[src/rtl/fifo_2_if.sv]
// Producer/consumer-side signal bundle for fifo_2.
// The master modport faces the FIFO user; the slave modport is the FIFO itself.
interface fifo_2_if #(
  parameter int unsigned DATA_WIDTH = 8,
  parameter int unsigned PTR_WIDTH  = 3
);
  logic                  write;
  logic                  read;
  logic [DATA_WIDTH-1:0] write_data;
  logic [DATA_WIDTH-1:0] read_data;
  logic                  empty;
  logic                  full;
  logic                  almost_full;
  logic                  almost_empty;
  logic [PTR_WIDTH:0]    count;
  logic                  overflow;
  logic                  underflow;

  modport master (
    output write, read, write_data,
    input  read_data, empty, full, almost_full, almost_empty, count, overflow, underflow
  );

  modport slave (
    input  write, read, write_data,
    output read_data, empty, full, almost_full, almost_empty, count, overflow, underflow
  );
endinterface

[src/rtl/fifo_2.sv]
// Parametrised single-clock FIFO with occupancy count, almost flags and error pulses.
// Define FIFO_2_FWFT_EN for first-word fall-through; otherwise read_data is registered.
module fifo_2 #(
  parameter int unsigned DATA_WIDTH       = 8,
  parameter int unsigned PTR_WIDTH        = 3,
  parameter int unsigned ALMOST_FULL_LVL  = 6,
  parameter int unsigned ALMOST_EMPTY_LVL = 2
) (
  input  logic     clk,
  input  logic     rst,
  fifo_2_if.slave  bus
);
  localparam int unsigned DEPTH = 2 ** PTR_WIDTH;
  localparam logic [PTR_WIDTH:0] DEPTH_CNT = (PTR_WIDTH + 1)'(DEPTH);
  localparam logic [PTR_WIDTH:0] AF_LVL    = (PTR_WIDTH + 1)'(ALMOST_FULL_LVL);
  localparam logic [PTR_WIDTH:0] AE_LVL    = (PTR_WIDTH + 1)'(ALMOST_EMPTY_LVL);
  localparam logic [PTR_WIDTH:0] PTR_ONE   = (PTR_WIDTH + 1)'(1);

  if (ALMOST_FULL_LVL > DEPTH) begin : g_af_lvl_check
    $error("fifo_2: ALMOST_FULL_LVL must be <= DEPTH");
  end
  if (ALMOST_EMPTY_LVL >= DEPTH) begin : g_ae_lvl_check
    $error("fifo_2: ALMOST_EMPTY_LVL must be < DEPTH");
  end

  logic [DATA_WIDTH-1:0] mem [DEPTH];

  logic [PTR_WIDTH:0] wr_ptr_q, wr_ptr_d;
  logic [PTR_WIDTH:0] rd_ptr_q, rd_ptr_d;
  logic [PTR_WIDTH:0] count_q, count_d;
  logic               empty_q, empty_d;
  logic               full_q, full_d;
  logic               almost_full_q, almost_full_d;
  logic               almost_empty_q, almost_empty_d;
  logic               overflow_q, overflow_d;
  logic               underflow_q, underflow_d;
  logic               wr_acc, rd_acc;
  logic [PTR_WIDTH-1:0] wr_addr, rd_addr;

  assign wr_addr = wr_ptr_q[PTR_WIDTH-1:0];
  assign rd_addr = rd_ptr_q[PTR_WIDTH-1:0];

  always_comb begin
    // A read in the same cycle frees a slot, so a write at full still lands.
    wr_acc   = bus.write & (~full_q | bus.read);
    rd_acc   = bus.read & ~empty_q;
    wr_ptr_d = wr_acc ? wr_ptr_q + PTR_ONE : wr_ptr_q;
    rd_ptr_d = rd_acc ? rd_ptr_q + PTR_ONE : rd_ptr_q;
    // Extra wrap bit makes the modular difference the true occupancy.
    count_d        = wr_ptr_d - rd_ptr_d;
    empty_d        = (count_d == '0);
    full_d         = (count_d == DEPTH_CNT);
    almost_full_d  = (count_d >= AF_LVL);
    almost_empty_d = (count_d <= AE_LVL);
    overflow_d     = bus.write & full_q & ~bus.read;
    underflow_d    = bus.read & empty_q;
  end

  always_ff @(posedge clk or posedge rst) begin
    if (rst) begin
      wr_ptr_q       <= '0;
      rd_ptr_q       <= '0;
      count_q        <= '0;
      empty_q        <= 1'b1;
      full_q         <= 1'b0;
      almost_full_q  <= 1'b0;
      almost_empty_q <= 1'b1;
      overflow_q     <= 1'b0;
      underflow_q    <= 1'b0;
    end else begin
      wr_ptr_q       <= wr_ptr_d;
      rd_ptr_q       <= rd_ptr_d;
      count_q        <= count_d;
      empty_q        <= empty_d;
      full_q         <= full_d;
      almost_full_q  <= almost_full_d;
      almost_empty_q <= almost_empty_d;
      overflow_q     <= overflow_d;
      underflow_q    <= underflow_d;
    end
  end

  // Storage is deliberately not reset.
  always_ff @(posedge clk) begin
    if (wr_acc) begin
      mem[wr_addr] <= bus.write_data;
    end
  end

`ifdef FIFO_2_FWFT_EN
  assign bus.read_data = mem[rd_addr];
`else
  logic [DATA_WIDTH-1:0] read_data_q;

  always_ff @(posedge clk or posedge rst) begin
    if (rst) begin
      read_data_q <= '0;
    end else if (rd_acc) begin
      read_data_q <= mem[rd_addr];
    end
  end

  assign bus.read_data = read_data_q;
`endif

  assign bus.count        = count_q;
  assign bus.empty        = empty_q;
  assign bus.full         = full_q;
  assign bus.almost_full  = almost_full_q;
  assign bus.almost_empty = almost_empty_q;
  assign bus.overflow     = overflow_q;
  assign bus.underflow    = underflow_q;
endmodule
[src/flat_wrapper.sv]
// flat-port wrapper written by rule: the top's interface ports become plain ports
module fifo_2_flat 
#(
  parameter int unsigned DATA_WIDTH       = 8,
  parameter int unsigned PTR_WIDTH        = 3,
  parameter int unsigned ALMOST_FULL_LVL  = 6,
  parameter int unsigned ALMOST_EMPTY_LVL = 2
)
  (clk, rst, bus_write, bus_read, bus_write_data, bus_read_data, bus_empty, bus_full, bus_almost_full, bus_almost_empty, bus_count, bus_overflow, bus_underflow);
  fifo_2_if #(.DATA_WIDTH(DATA_WIDTH), .PTR_WIDTH(PTR_WIDTH)) bus_i ();
  input  logic clk;
  input  logic rst;
  input wire logic [$bits(bus_i.write)-1:0] bus_write;
  input wire logic [$bits(bus_i.read)-1:0] bus_read;
  input wire logic [$bits(bus_i.write_data)-1:0] bus_write_data;
  output wire logic [$bits(bus_i.read_data)-1:0] bus_read_data;
  output wire logic [$bits(bus_i.empty)-1:0] bus_empty;
  output wire logic [$bits(bus_i.full)-1:0] bus_full;
  output wire logic [$bits(bus_i.almost_full)-1:0] bus_almost_full;
  output wire logic [$bits(bus_i.almost_empty)-1:0] bus_almost_empty;
  output wire logic [$bits(bus_i.count)-1:0] bus_count;
  output wire logic [$bits(bus_i.overflow)-1:0] bus_overflow;
  output wire logic [$bits(bus_i.underflow)-1:0] bus_underflow;
  assign bus_i.write = bus_write;
  assign bus_i.read = bus_read;
  assign bus_i.write_data = bus_write_data;
  assign bus_read_data = bus_i.read_data;
  assign bus_empty = bus_i.empty;
  assign bus_full = bus_i.full;
  assign bus_almost_full = bus_i.almost_full;
  assign bus_almost_empty = bus_i.almost_empty;
  assign bus_count = bus_i.count;
  assign bus_overflow = bus_i.overflow;
  assign bus_underflow = bus_i.underflow;
  fifo_2 #(.DATA_WIDTH(DATA_WIDTH), .PTR_WIDTH(PTR_WIDTH), .ALMOST_FULL_LVL(ALMOST_FULL_LVL), .ALMOST_EMPTY_LVL(ALMOST_EMPTY_LVL)) u_core (.clk(clk), .rst(rst), .bus(bus_i));
endmodule
[config.mk]
export PLATFORM = asap7
export DESIGN_NAME = fifo_2_flat
export DESIGN_NICKNAME = d
export VERILOG_FILES = /design/src/rtl/fifo_2_if.sv /design/src/rtl/fifo_2.sv /design/src/flat_wrapper.sv
export SDC_FILE = /design/constraint.sdc
export NUM_CORES = 1
export LEC_CHECK = 0
export ABC_CLOCK_PERIOD_IN_PS = 475
export BUFFER_PORTS_ARGS = -buffer_cell BUFx2_ASAP7_75t_R
export CAP_MARGIN = 5
export CORE_ASPECT_RATIO = 0.6
export CORE_MARGIN = 1.2
export CORE_UTILIZATION = 48
export CORNER = TC
export CTS_CLUSTER_DIAMETER = 30
export DETAILED_ROUTE_END_ITERATION = 7
export GPL_ROUTABILITY_DRIVEN = 0
export HOLD_SLACK_MARGIN = 2.0
export PLACE_DENSITY = 0.65
export SYNTH_ARGS = -nofsm -noshare
export SYNTH_HDL_FRONTEND = slang
export SYNTH_SLANG_ARGS = --single-unit
[constraint.sdc]
# times in ps, capacitances in fF
create_clock -name clk -period 475 [get_ports clk]
set_clock_uncertainty 5 [all_clocks]
set_input_delay 95 -clock clk [delete_from_list [all_inputs] [get_ports clk]]
set_output_delay 95 -clock clk [all_outputs]
set_load 0.5 [all_outputs]
[asap7_excerpts/config.mk]
# From asap7/config.mk (excerpt)
# The design's config.mk overrides what is set with ?=.
export DONT_USE_CELLS          = *x1p*_ASAP7* *xp*_ASAP7*
export DONT_USE_CELLS          += SDF* ICG*
export PLACE_DENSITY ?= 0.60
export MIN_ROUTING_LAYER       ?= M2
export MIN_CLK_ROUTING_LAYER   ?= M4
export MAX_ROUTING_LAYER       ?= M7
[asap7_excerpts/tech.lef]
# From asap7/lef/asap7_tech_1x_201209.lef (excerpt)
LAYER M2
  TYPE ROUTING ;
  DIRECTION HORIZONTAL ;
  WIDTH 0.018 ;
  PITCH 0.045 0.036 ;
END M2
LAYER M3
  TYPE ROUTING ;
  DIRECTION VERTICAL ;
  PITCH 0.036 ;
  WIDTH 0.018 ;
END M3
LAYER M4
  TYPE ROUTING ;
  DIRECTION HORIZONTAL ;
  PITCH 0.048 ;
  WIDTH 0.024 ;
END M4
LAYER M5
  TYPE ROUTING ;
  DIRECTION VERTICAL ;
  PITCH 0.048 ;
  WIDTH 0.024 ;
END M5
LAYER M6
  TYPE ROUTING ;
  DIRECTION HORIZONTAL ;
  PITCH 0.064 ;
  WIDTH 0.032 ;
END M6
LAYER M7
  TYPE ROUTING ;
  DIRECTION VERTICAL ;
  PITCH 0.064 ;
  WIDTH 0.032 ;
  TYPE ROUTING ;
  DIRECTION VERTICAL ;
END M7
# From asap7/lef/asap7sc7p5t_28_R_1x_220121a.lef (excerpt)
SITE asap7sc7p5t
  CLASS CORE ;
  SIZE 0.054 BY 0.270 ;
END asap7sc7p5t
[asap7_excerpts/setRC.tcl]
# From asap7/setRC.tcl (excerpt)
# kohm/um and fF/um, for estimates until the routed wires are extracted.
set_layer_rc -layer M2 -resistance 4.62311E-02 -capacitance 1.84542E-01
set_layer_rc -layer M3 -resistance 3.63251E-02 -capacitance 1.53955E-01
set_layer_rc -layer M4 -resistance 2.03083E-02 -capacitance 1.89434E-01
set_layer_rc -layer M5 -resistance 1.93005E-02 -capacitance 1.71593E-01
set_layer_rc -layer M6 -resistance 1.18619E-02 -capacitance 1.76146E-01
set_layer_rc -layer M7 -resistance 1.25311E-02 -capacitance 1.47030E-01
set_wire_rc -signal -resistance 3.23151E-02 -capacitance 1.73323E-01
set_wire_rc -clock -resistance 5.13971E-02 -capacitance 1.44549E-01
[asap7_excerpts/cells.lib]
/* Excerpt of the cell library that the flow read, with its values unchanged. Cells: for some kinds
   of gate, the type with the most instances after synthesis of the first run. It also covers part
   of the worst setup path after synthesis of the first run. Some of that path's arcs have their
   delay table, with only the index points near the path's slews and loads. Where several tables fit
   an arc's edges, the slowest sets its delay; tables that set no delay on this path are left out.
   All files have the units and conditions of the first. Everything else is left out. */
/* asap7/lib/NLDM/asap7sc7p5t_AO_RVT_TT_nldm_211120.lib.gz */
library (asap7sc7p5t_AO_RVT_TT_nldm_211120) {
  delay_model : table_lookup;
  capacitive_load_unit (1,ff);
  leakage_power_unit : "1pW";
  time_unit : "1ps";
  voltage_unit : "1V";
  input_threshold_pct_fall : 50;
  input_threshold_pct_rise : 50;
  nom_temperature : 25;
  nom_voltage : 0.7;
  output_threshold_pct_fall : 50;
  output_threshold_pct_rise : 50;
  slew_lower_threshold_pct_fall : 10;
  slew_lower_threshold_pct_rise : 10;
  slew_upper_threshold_pct_fall : 90;
  slew_upper_threshold_pct_rise : 90;
  operating_conditions (PVT_0P7V_25C) {
    process : 1;
    temperature : 25;
    voltage : 0.7;
  }
  cell (AO21x1_ASAP7_75t_R) {
    area : 0.08748;
    leakage_power () {
      value : 121.333;
    }
    pin (Y) {
      direction : output;
      function : "(A1 * A2) + (B)";
    }
    pin (A1) {
      direction : input;
      capacitance : 0.556025;
      rise_capacitance : 0.556025;
      fall_capacitance : 0.547479;
    }
    pin (A2) {
      direction : input;
      capacitance : 0.57002;
      rise_capacitance : 0.57002;
      fall_capacitance : 0.56961;
    }
    pin (B) {
      direction : input;
      capacitance : 0.570737;
      rise_capacitance : 0.56451;
      fall_capacitance : 0.570737;
    }
  }
}
/* asap7/lib/NLDM/asap7sc7p5t_INVBUF_RVT_TT_nldm_220122.lib.gz */
library (asap7sc7p5t_INVBUF_RVT_TT_nldm_211120) {
  lu_table_template (delay_template_7x7_x1) {
    variable_1 : input_net_transition;
    variable_2 : total_output_net_capacitance;
  }
  cell (BUFx6f_ASAP7_75t_R) {
    area : 0.1458;
    pin (Y) {
      direction : output;
      function : "A";
      timing () {
        related_pin : "A";
        timing_sense : positive_unate;
        timing_type : combinational;
        cell_fall (delay_template_7x7_x1) {
          index_1 ("5, 10, 20");
          index_2 ("5.76, 11.52");
          values ( \
            "18.1043, 21.8641", \
            "19.9362, 23.7036", \
            "23.4789, 27.2467" \
          );
        }
      }
    }
    pin (A) {
      direction : input;
      capacitance : 1.20287;
      rise_capacitance : 1.20169;
      fall_capacitance : 1.20287;
    }
  }
  cell (INVx1_ASAP7_75t_R) {
    area : 0.04374;
    leakage_power () {
      value : 51.1588;
    }
    pin (Y) {
      direction : output;
      function : "!A";
      timing () {
        related_pin : "A";
        timing_sense : negative_unate;
        timing_type : combinational;
        cell_rise (delay_template_7x7_x1) {
          index_1 ("20, 40, 80");
          index_2 ("0.72, 1.44, 2.88");
          values ( \
            "11.5932, 15.2686, 21.1646", \
            "15.6899, 20.6986, 28.2361", \
            "21.0838, 28.1233, 38.7407" \
          );
        }
      }
    }
    pin (A) {
      direction : input;
      capacitance : 0.619928;
      rise_capacitance : 0.619928;
      fall_capacitance : 0.619647;
    }
  }
}
/* asap7/lib/NLDM/asap7sc7p5t_OA_RVT_TT_nldm_211120.lib.gz */
library (asap7sc7p5t_OA_RVT_TT_nldm_211120) {
  lu_table_template (delay_template_7x7_x1) {
    variable_1 : input_net_transition;
    variable_2 : total_output_net_capacitance;
  }
  cell (OA21x2_ASAP7_75t_R) {
    area : 0.10206;
    pin (Y) {
      direction : output;
      function : "(A1 * B) + (A2 * B)";
      timing () {
        related_pin : "B";
        timing_sense : positive_unate;
        timing_type : combinational;
        when : "(A1 * !A2)";
        cell_rise (delay_template_7x7_x1) {
          index_1 ("5, 10, 20");
          index_2 ("1.44, 2.88, 5.76");
          values ( \
            "21.7928, 25.4705, 31.8497", \
            "22.9436, 26.6196, 33.0126", \
            "25.2324, 28.9025, 35.2839" \
          );
        }
      }
    }
    pin (A1) {
      direction : input;
      capacitance : 0.554684;
      rise_capacitance : 0.547145;
      fall_capacitance : 0.554684;
    }
    pin (A2) {
      direction : input;
      capacitance : 0.584891;
      rise_capacitance : 0.583924;
      fall_capacitance : 0.584891;
    }
    pin (B) {
      direction : input;
      capacitance : 0.572654;
      rise_capacitance : 0.572654;
      fall_capacitance : 0.565111;
    }
  }
}
/* asap7/lib/NLDM/asap7sc7p5t_SEQ_RVT_TT_nldm_220123.lib */
library (asap7sc7p5t_SEQ_RVT_TT_nldm_220123) {
  cell (DFFHQNx1_ASAP7_75t_R) {
    area : 0.2916;
    leakage_power () {
      value : 229.737;
    }
    pin (QN) {
      direction : output;
      function : "IQN";
    }
    pin (CLK) {
      direction : input;
      capacitance : 0.474736;
      rise_capacitance : 0.474467;
      fall_capacitance : 0.474736;
    }
    pin (D) {
      direction : input;
      capacitance : 0.558822;
      rise_capacitance : 0.558822;
      fall_capacitance : 0.555706;
    }
    ff (IQN,IQNN) {
      clocked_on : "CLK";
      next_state : "!D";
    }
  }
}
/* asap7/lib/NLDM/asap7sc7p5t_SIMPLE_RVT_TT_nldm_211120.lib.gz */
library (asap7sc7p5t_SIMPLE_RVT_TT_nldm_211120) {
  lu_table_template (delay_template_7x7_x1) {
    variable_1 : input_net_transition;
    variable_2 : total_output_net_capacitance;
  }
  cell (AND2x2_ASAP7_75t_R) {
    area : 0.08748;
    pin (Y) {
      direction : output;
      function : "(A * B)";
      timing () {
        related_pin : "B";
        timing_sense : positive_unate;
        timing_type : combinational;
        cell_rise (delay_template_7x7_x1) {
          index_1 ("10, 20");
          index_2 ("1.44, 2.88");
          values ( \
            "21.042, 24.6474", \
            "24.0901, 27.6689" \
          );
        }
      }
    }
    pin (A) {
      direction : input;
      capacitance : 0.483326;
      rise_capacitance : 0.483326;
      fall_capacitance : 0.470103;
    }
    pin (B) {
      direction : input;
      capacitance : 0.526322;
      rise_capacitance : 0.526025;
      fall_capacitance : 0.526322;
    }
  }
  cell (AND2x4_ASAP7_75t_R) {
    area : 0.1458;
    pin (Y) {
      direction : output;
      function : "(A * B)";
      timing () {
        related_pin : "B";
        timing_sense : positive_unate;
        timing_type : combinational;
        cell_fall (delay_template_7x7_x1) {
          index_1 ("10, 20");
          index_2 ("2.88, 5.76, 11.52");
          values ( \
            "19.9531, 23.0185, 28.2811", \
            "23.5853, 26.6441, 31.7598" \
          );
        }
      }
    }
    pin (A) {
      direction : input;
      capacitance : 1.02282;
      rise_capacitance : 1.02282;
      fall_capacitance : 1.00014;
    }
    pin (B) {
      direction : input;
      capacitance : 0.986417;
      rise_capacitance : 0.98545;
      fall_capacitance : 0.986417;
    }
  }
  cell (FAx1_ASAP7_75t_R) {
    area : 0.20412;
    pin (CON) {
      direction : output;
      function : "(!A * !B) + (!A * !CI) + (!B * !CI)";
    }
    pin (SN) {
      direction : output;
      function : "(A * B * !CI) + (A * !B * CI) + (!A * B * CI) + (!A * !B * !CI)";
      timing () {
        related_pin : "B";
        timing_sense : non_unate;
        timing_type : combinational;
        cell_fall (delay_template_7x7_x1) {
          index_1 ("10, 20");
          index_2 ("0.72, 1.44, 2.88");
          values ( \
            "38.1933, 51.9429, 78.9884", \
            "41.1513, 55.1038, 82.0591" \
          );
        }
      }
    }
    pin (A) {
      direction : input;
      capacitance : 1.82696;
      rise_capacitance : 1.82329;
      fall_capacitance : 1.82696;
    }
    pin (B) {
      direction : input;
      capacitance : 1.99671;
      rise_capacitance : 1.99586;
      fall_capacitance : 1.99671;
    }
    pin (CI) {
      direction : input;
      capacitance : 1.49446;
      rise_capacitance : 1.4923;
      fall_capacitance : 1.49446;
    }
  }
  cell (XNOR2x2_ASAP7_75t_R) {
    area : 0.16038;
    pin (Y) {
      direction : output;
      function : "(A * B) + (!A * !B)";
      timing () {
        related_pin : "B";
        timing_sense : negative_unate;
        timing_type : combinational;
        when : "!A";
        cell_rise (delay_template_7x7_x1) {
          index_1 ("5, 10, 20, 40");
          index_2 ("1.44, 2.88");
          values ( \
            "28.2009, 31.5034", \
            "29.7374, 33.0178", \
            "32.7222, 36.0274", \
            "37.669, 40.9712" \
          );
        }
      }
    }
    pin (A) {
      direction : input;
      capacitance : 0.972655;
      rise_capacitance : 0.968393;
      fall_capacitance : 0.972655;
    }
    pin (B) {
      direction : input;
      capacitance : 0.940348;
      rise_capacitance : 0.940348;
      fall_capacitance : 0.83577;
    }
  }
}
**The excerpt's cells in the synthesized netlist of the first run**

Instances and area:

| cell type | number | total area (µm²) |
|---|---|---|
| DFFHQNx1 | 64 | 18.662 |
| INVx1 | 63 | 2.756 |
| AO21x1 | 62 | 5.424 |
| OA21x2 | 24 | 2.449 |
| AND2x2 | 9 | 0.787 |
| XNOR2x2 | 4 | 0.642 |
| BUFx6f | 4 | 0.583 |
| FAx1 | 1 | 0.204 |
| AND2x4 | 1 | 0.146 |
| types not in the excerpt (24) | 273 | 34.380 |
| total | 505 | 66.033 |

**Cell delays on the worst setup path before layout of the first run**

No wires, ideal clock.

- Path kind: input to register
- Input arrival: 95.0 ps

Arcs:

| cell type | arc | edge in and out | input slew (ps) | output load (fF) | arc delay (ps) | arrival at the output (ps) |
|---|---|---|---|---|---|---|
| BUFx6f | A->Y | fall->fall | 0.0 | 7.70 | 17.5 | 112.5 |
| AND2x4 | B->Y | fall->fall | 13.4 | 4.35 | 22.8 | 135.3 |
| BUFx3 | A->Y | fall->fall | 13.4 | 6.87 | 26.8 | 162.1 |
| XNOR2x2 | B->Y | fall->rise | 19.9 | 1.13 | 32.0 | 194.1 |
| OA21x2 | B->Y | rise->rise | 11.5 | 0.57 | 21.1 | 215.2 |
| OA21x2 | B->Y | rise->rise | 9.1 | 2.00 | 24.2 | 239.3 |
| FAx1 | B->SN | rise->fall | 15.7 | 2.55 | 74.5 | 313.9 |
| INVx1 | A->Y | fall->rise | 57.3 | 0.59 | 17.0 | 330.8 |
| AND3x1 | A->Y | rise->rise | 19.3 | 1.05 | 27.6 | 358.4 |
| AND2x2 | B->Y | rise->rise | 15.7 | 0.56 | 20.6 | 379.0 |

- Arrival: 379.0 ps
- Required time: 451.2 ps
- Slack: 72.2 ps

==> results.yml, run 1 <==
synthesis:
  synth-simple-area-share_pct: 21.73
  synth-seq-area-share_pct: 43.19
  synth-adder-area-share_pct: 0.3091
  synth_cells: 505
  synth_comb_area_leader: "compound AO/OA/AOI/OAI gates"
  synth_compound_area_share_pct: 24.02
  ys_top_cells_by_area: "DFFHQNx1 28%, DFFASRHQNx1 15%, AO21x1 8.2%, NOR2x1 7.0%, NAND2x1 6.8%"
  synthArstFlopShare_pct: 28.89
  yosys.area.top_type_share_pct: 28.26
  synthXorXnorAreaFrac_pct: 1.700
  synthFlopType: "DFFHQNx1"
  synth_cell_types: 33
  syn_area_um2: 66.03
  yosys_warnings: 1
  synth_largest_area_cell: "DFFHQNx1"
  synth.ff_latch_count: 90
  avgSynthCellArea_um2: 0.1308
global_route:
  overflow: 0
  first_global_vias: 3786
  gr-usage-all-layers_pct: 7.451
  grt_first_pass_wirelength_um: 1922
  grt_max_degree: 57
final_layout:
  drive_gt1_share_pct: 26.61
  diodes: 0
  final_util_pct: 52.79
  syn_to_final_growth_pct: 7.308
  fillers: 700
  nets: 553
  instances_no_fill: 611
  fin_area_um2: 70.86
timing:
  fmax_mhz: 2539
  fin_setup_tns_ps: 0
  rsz0062_at_grt: "false"
  tightest_slew_ps: 237.8
  finalHoldViolCount: 0
  worst_slack_ps: 81.16
  setup_viol: 0
  finalMaxSlewViolations: 0
  fin_crit_sh_pct: 82.91
  layout_min_cycle_time_ps: 393.8
  slew_headroom_pct: 25.68
critical_path:
  rrSetupSlack_ps: 81
  crit_end: "u_core.bus.almost_empty"
  required_ps: 518
  end_kind: "flip-flop"
  worstPathMaxFanout: 19
  cp.arrival_ps: 436
  cp-startpoint: "u_core.rd_ptr_q[1]"
  setup.worst_path.class: "reg -> reg"
  start_kind: "flip-flop"
  reg2reg_to: "u_core.bus.almost_empty"
  ff2ff_path_depth: 7
  r2r_start: "u_core.rd_ptr_q[1]"
detailed_routing:
  wl_per_cell_um: 2.007
  via_per_inst: 7.183
  drc: 0
  wl_um: 1226
  first_pass_iters: 4
  drt_iter0_drc: 107
  ant_nets: 0
  route.vias.total: 4389
clock_network:
  clockBufferDepth: 2
  ctsResizeCount: 0
  h-tree-depth: 3
  clock_latency_ps: 67
  numClockSinks: 90
  tritoncts: "built"
  numCtsBuffers: 9
  cts_setup_buffers: 0
  root_buffer: "BUFx4"
  path_clk_slew_ps: 32
  cts_hold_buf: 0
floorplanning:
  die_w_um: 17.54
  pin_count: 30
  dieArea_um2: 201.5
  coreArea_um2: 134.2
  die_h_um: 11.49
  std_cell_rows: 33
  start_util_pct: 49.19
placement:
  place_inst: 595
  io_buffers: 29
  place_hpwl_um: 836.3
  pre_cts_slack_ps: 81.18
  placed_area_um2: 68.76
run:
  cap_violations: 0
power:
  p_leak_nw: 49.25
  power_density_mw_per_mm2: 18250
  peakVddDrop_mv: 4.396
hold_path:
  min_path_type: "in -> reg"
status:
  outcome: "completed"
[stage by stage]
step | total power [mW] | hold slack [ps]
final | 1.293 | 51.22
after global routing | 1.344 | 47.55
after CTS | 1.294 | 49.49
after detailed placement | 1.166 | 60.30
after global placement | 1.162 | 60.59
after floorplan | 1.087 | 59.30
[cell usage after synthesis, drive strengths merged (2+ instances only)]
library cell  number
OA21              24
OA31               5
AND4               6
XOR2               3
NAND2             51
OAI21              2
OR3               21
AND2              10
OR4                3
OA211             35
XNOR2              4
AOI21              4
AND3              13
DFFASRHQN         26
AO31               4
NOR2              53
AOI211             2
INV               64
DFFHQN            64
BUF               38
AO211              2
AO21              63
OR2                3
[cell usage in the layout, fill, tap and decap left out, types with 3 or more instances in the layout]
master / n
INVx3: 3
BUFx2: 29
OA31x2: 5
DFFASRHQNx1: 26
AO21x1: 62
OR3x1: 21
AND3x1: 13
BUFx4: 9
OA211x2: 35
BUFx3: 8
OA21x2: 24
NOR2x1: 53
XOR2x2: 3
DFFHQNx1: 64
AND2x2: 9
OR4x1: 3
TIEHIx1: 26
INVx1: 63
OR2x2: 3
AND4x1: 6
AOI21x1: 4
AO31x2: 4
XNOR2x2: 4
NAND2x1: 51
[per-layer routing]
| layer | global-route usage [%] | up-vias | wire, um |
|---|---|---|---|
| M5 | 1.451 | 0 | 20 |
| M1 | - | 1705 | - |
| M4 | 2.979 | 26 | 126 |
| M3 | 12.34 | 236 | 509 |
| M2 | 20.04 | 2422 | 569 |
| M6 | 0 | 0 | 0 |
| M7 | 0 | - | 0 |
[worst min-delay path by stage]
stage / startpoint / end / slack [ps] / cells past startpoint
6_report: bus_write_data[3] / u_core.mem[1][3] / 51 / 2
5_1_grt: bus_write_data[3] / u_core.mem[1][3] / 48 / 2
4_1_cts: bus_write_data[5] / u_core.mem[2][5] / 49 / 2
3_5_place_dp: u_core.mem[5][2] / u_core.mem[5][2] / 60 / 2
3_3_place_gp: u_core.mem[5][5] / u_core.mem[5][5] / 61 / 2
2_1_floorplan: u_core.mem[3][0] / u_core.mem[3][0] / 59 / 2
[registers in the layout (all words and copies together) (netlist names)]
register and flops:
u_core.bus.almost_empty 1, u_core.bus.count 4, u_core.bus.read_data 8, u_core.bus.underflow 1
u_core.bus.full 1, u_core.bus.overflow 1, u_core.wr_ptr_q 4, u_core.rd_ptr_q 4
u_core.bus.almost_full 1, u_core.mem 64, u_core.bus.empty 1
[worst max-delay path, cell delays in order, from the launching register on]
cell and delay [ps]:
DFFASRHQNx1 125, INVx1 90, OR3x1 50, AO31x2 22, AO32x1 30, AOI22x1 22
INVx3 13, AOI211x1 15
[layout make-up]
class                      count  area, um^2  share of cell area [%]
tie                           26       1.137                   1.605
timing repair buffer          37       2.814                   3.971
inverter                      64       2.829                   3.992
clock buffer                   9      0.9185                   1.296
sequential                    90       28.52                   40.25
multi-input combinational    312       31.54                   44.51
clock inverter                 7       1.181                   1.667
tap                           66       1.925                   2.716
[report_power, final]
group	internal, mW	switching, mW	total (mW)
clock	0.0445	0.0890	0.133
combinational	0.349	0.301	0.650
sequential	0.418	0.0912	0.509
[cells by family (layout without fill, tap and decap cells)]
group | Yosys count | after routing
DFF | 90 | 90
and+or+nand+nor | 161 | 161
xor gates and xnor gates | 7 | 7
buffers and inverters | 102 | 117
adders and majority gates | 1 | 1
other | 1 | 26
AOI/OAI and AO/OA | 143 | 143
No activity file was read; power rests on OpenSTA's default activity.
==> run 2: changes to the inputs <==
--- a/config.mk
+++ b/config.mk
@@ -5,7 +5,7 @@
 export SDC_FILE = /design/constraint.sdc
 export NUM_CORES = 1
 export LEC_CHECK = 0
-export ABC_CLOCK_PERIOD_IN_PS = 475
+export ABC_CLOCK_PERIOD_IN_PS = 325
 export BUFFER_PORTS_ARGS = -buffer_cell BUFx2_ASAP7_75t_R
 export CAP_MARGIN = 5
 export CORE_ASPECT_RATIO = 0.6
@@ -16,7 +16,7 @@
 export DETAILED_ROUTE_END_ITERATION = 7
 export GPL_ROUTABILITY_DRIVEN = 0
 export HOLD_SLACK_MARGIN = 2.0
-export PLACE_DENSITY = 0.65
+export PLACE_DENSITY = 0.68
 export SYNTH_ARGS = -nofsm -noshare
 export SYNTH_HDL_FRONTEND = slang
 export SYNTH_SLANG_ARGS = --single-unit
==> constraint.sdc (replaced) <==
# times in ps, capacitances in fF
create_clock -name clk -period 325 [get_ports clk]
set_clock_uncertainty 5 [all_clocks]
set_input_delay 65 -clock clk [delete_from_list [all_inputs] [get_ports clk]]
set_output_delay 65 -clock clk [all_outputs]
set_load 0.5 [all_outputs]
==> run 2 against run 1 <==
  * Die area is the same
  * Critical path type unchanged
  * Clock power grew 68%
  * Sequential cell count is the same
  * First-iteration DRC count shrank 50%
  * Worst setup slack lost 87 ps
  * The run now ends with setup timing unresolved
  * Register-to-register slack lost 87 ps
==> results.yml, run 2 (synthesis results as in run 1) <==
status:
  outcome: "finished, violations left"
  violations: "setup timing"
clock_network:
  clockBufferDepth: 2
  path_clk_slew_ps: 31
  numCtsBuffers: 9
  tritoncts: "built"
  cts_hold_buf: 0
  clock_latency_ps: 67
  h-tree-depth: 3
  root_buffer: "BUFx4"
  numClockSinks: 90
final_layout:
  drive_gt1_share_pct: 31.39
  largest_reg_flops: 64
  final_util_pct: 55.37
  top_register: "u_core.mem"
  most-common-layout-cells: "64 x DFFHQNx1, 63 x INVx1, 62 x AO21x1"
  layout_commonest_cell: "DFFHQNx1"
  diodes: 0
  syn_to_final_growth_pct: 12.56
  nets: 591
placement:
  place_hpwl_um: 916.5
  io_buffers: 29
global_route:
  m2_usage_pct: 20.99
  grt_max_degree: 65
  top_usage_layer: "M2"
  grt_util_m4_pct: 3.018
  gr-usage-m3_pct: 12.96
  gr-usage-all-layers_pct: 7.798
  grt_first_pass_wirelength_um: 1992
  first_global_vias: 3913
  overflow: 0
floorplanning:
  start_util_pct: 49.19
  die_h_um: 11.49
  std_cell_rows: 33
  die_w_um: 17.54
  coreArea_um2: 134.2
  pin_count: 30
  dieArea_um2: 201.5
timing:
  layout_min_cycle_time_ps: 330.4
  worst_slack_ps: -5.446
  slew_headroom_pct: 54.09
  setup_viol: 2
  rsz0062_at_grt: "true"
  fmax_mhz: 3026
  tightest_slew_ps: 146.9
  fin_crit_sh_pct: 101.7
  fin_setup_tns_ps: -9.335
  finalMaxSlewViolations: 0
  finalHoldViolCount: 0
critical_path:
  worstPathMaxFanout: 3
  setup.worst_path.class: "reg -> reg"
  required_ps: 373
  start_kind: "flip-flop"
  cp.arrival_ps: 379
  end_kind: "flip-flop"
detailed_routing:
  via_per_inst: 6.881
  first_pass_iters: 3
  drt_iter0_drc: 54
  route.vias.total: 4466
  wl_per_cell_um: 1.969
  ant_nets: 0
  drc: 0
  wl_um: 1278
power:
  power_density_mw_per_mm2: 26690
  p_leak_nw: 55.34
  peakVddDrop_mv: 6.729
run:
  cap_violations: 0
hold_path:
  min_path_type: "in -> reg"
-- run 2: cell count changes in the layout (fill, tap and decap cells not counted), moves of 2 or more --
cell | before | now
BUFx3 | 8 | 41
BUFx4f | 0 | 2
BUFx6f | 0 | 3
CKINVDCx6p67 | 2 | 0
INVx3 | 3 | 1
-- run 2: stage by stage --
step	cells	total power [mW]	setup WS (ps)	hold WS [ps]	instance area [um^2]
3_3_place_gp	630	1.752	-17.55	60.45	72.00
5_1_grt	649	2.056	-8.881	19.74	74.33
4_1_cts	647	1.980	-1.709	22.16	74.10
6_report	649	1.984	-5.446	21.09	74.33
3_5_place_dp	630	1.764	-23.95	60.24	72.00
2_1_floorplan	530	1.591	-43.14	59.30	67.20
-- run 2: final timing paths --
path,start,end,slack [ps],cells after the start
setup / recovery,u_core.bus.empty,u_core.bus.empty,-5,8
hold / removal,bus_write_data[7],u_core.mem[2][7],21,2
setup reg to reg,u_core.bus.empty,u_core.bus.empty,-5,8
hold reg to reg,u_core.mem[5][7],u_core.mem[5][7],60,2
max in group asynchronous,rst,u_core.bus.read_data[0],209,3
min in group asynchronous,rst,u_core.bus.count[1],22,2
-- run 2: layer usage --
metal	routed length [um]	vias to the layer above
M3	529	243
M2	596	2416
M1	-	1781
M6	0	0
M4	128	26
M7	0	-
M5	23	0
-- run 2: where the power goes --
group          leakage [nW]  switching [mW]  total, mW  internal [mW]
clock                  2.63           0.120      0.224          0.103
sequential             19.2           0.116      0.727          0.611
combinational          33.5           0.476       1.03          0.557
-- run 2: what timing repair did --
action                                  CTS  global route
setup buffers                             1             3
endpoints found under the setup margin    2             8
pin swaps                                 1             2
gates resized for setup                   0             2
-- run 2: layout make-up --
class                           count  area (um^2)
Tap cell                           66        1.925
Tie cell                           26        1.137
Clock inverter                      4       0.3791
Fill cell                         704        59.91
Multi-Input combinational cell    312        31.54
Timing Repair Buffer               75        6.371
Clock buffer                       12        1.633
Inverter                           64        2.829
Sequential cell                    90        28.52
-- run 2: critical path, stage by stage, from the launching register on --
cell and delay [ps]:
DFFASRHQNx1 80, AND2x4 30, XNOR2x2 29, OA21x2 21
OA21x2 24, FAx1 59, INVx1 17, AND3x1 29
AND2x2 22
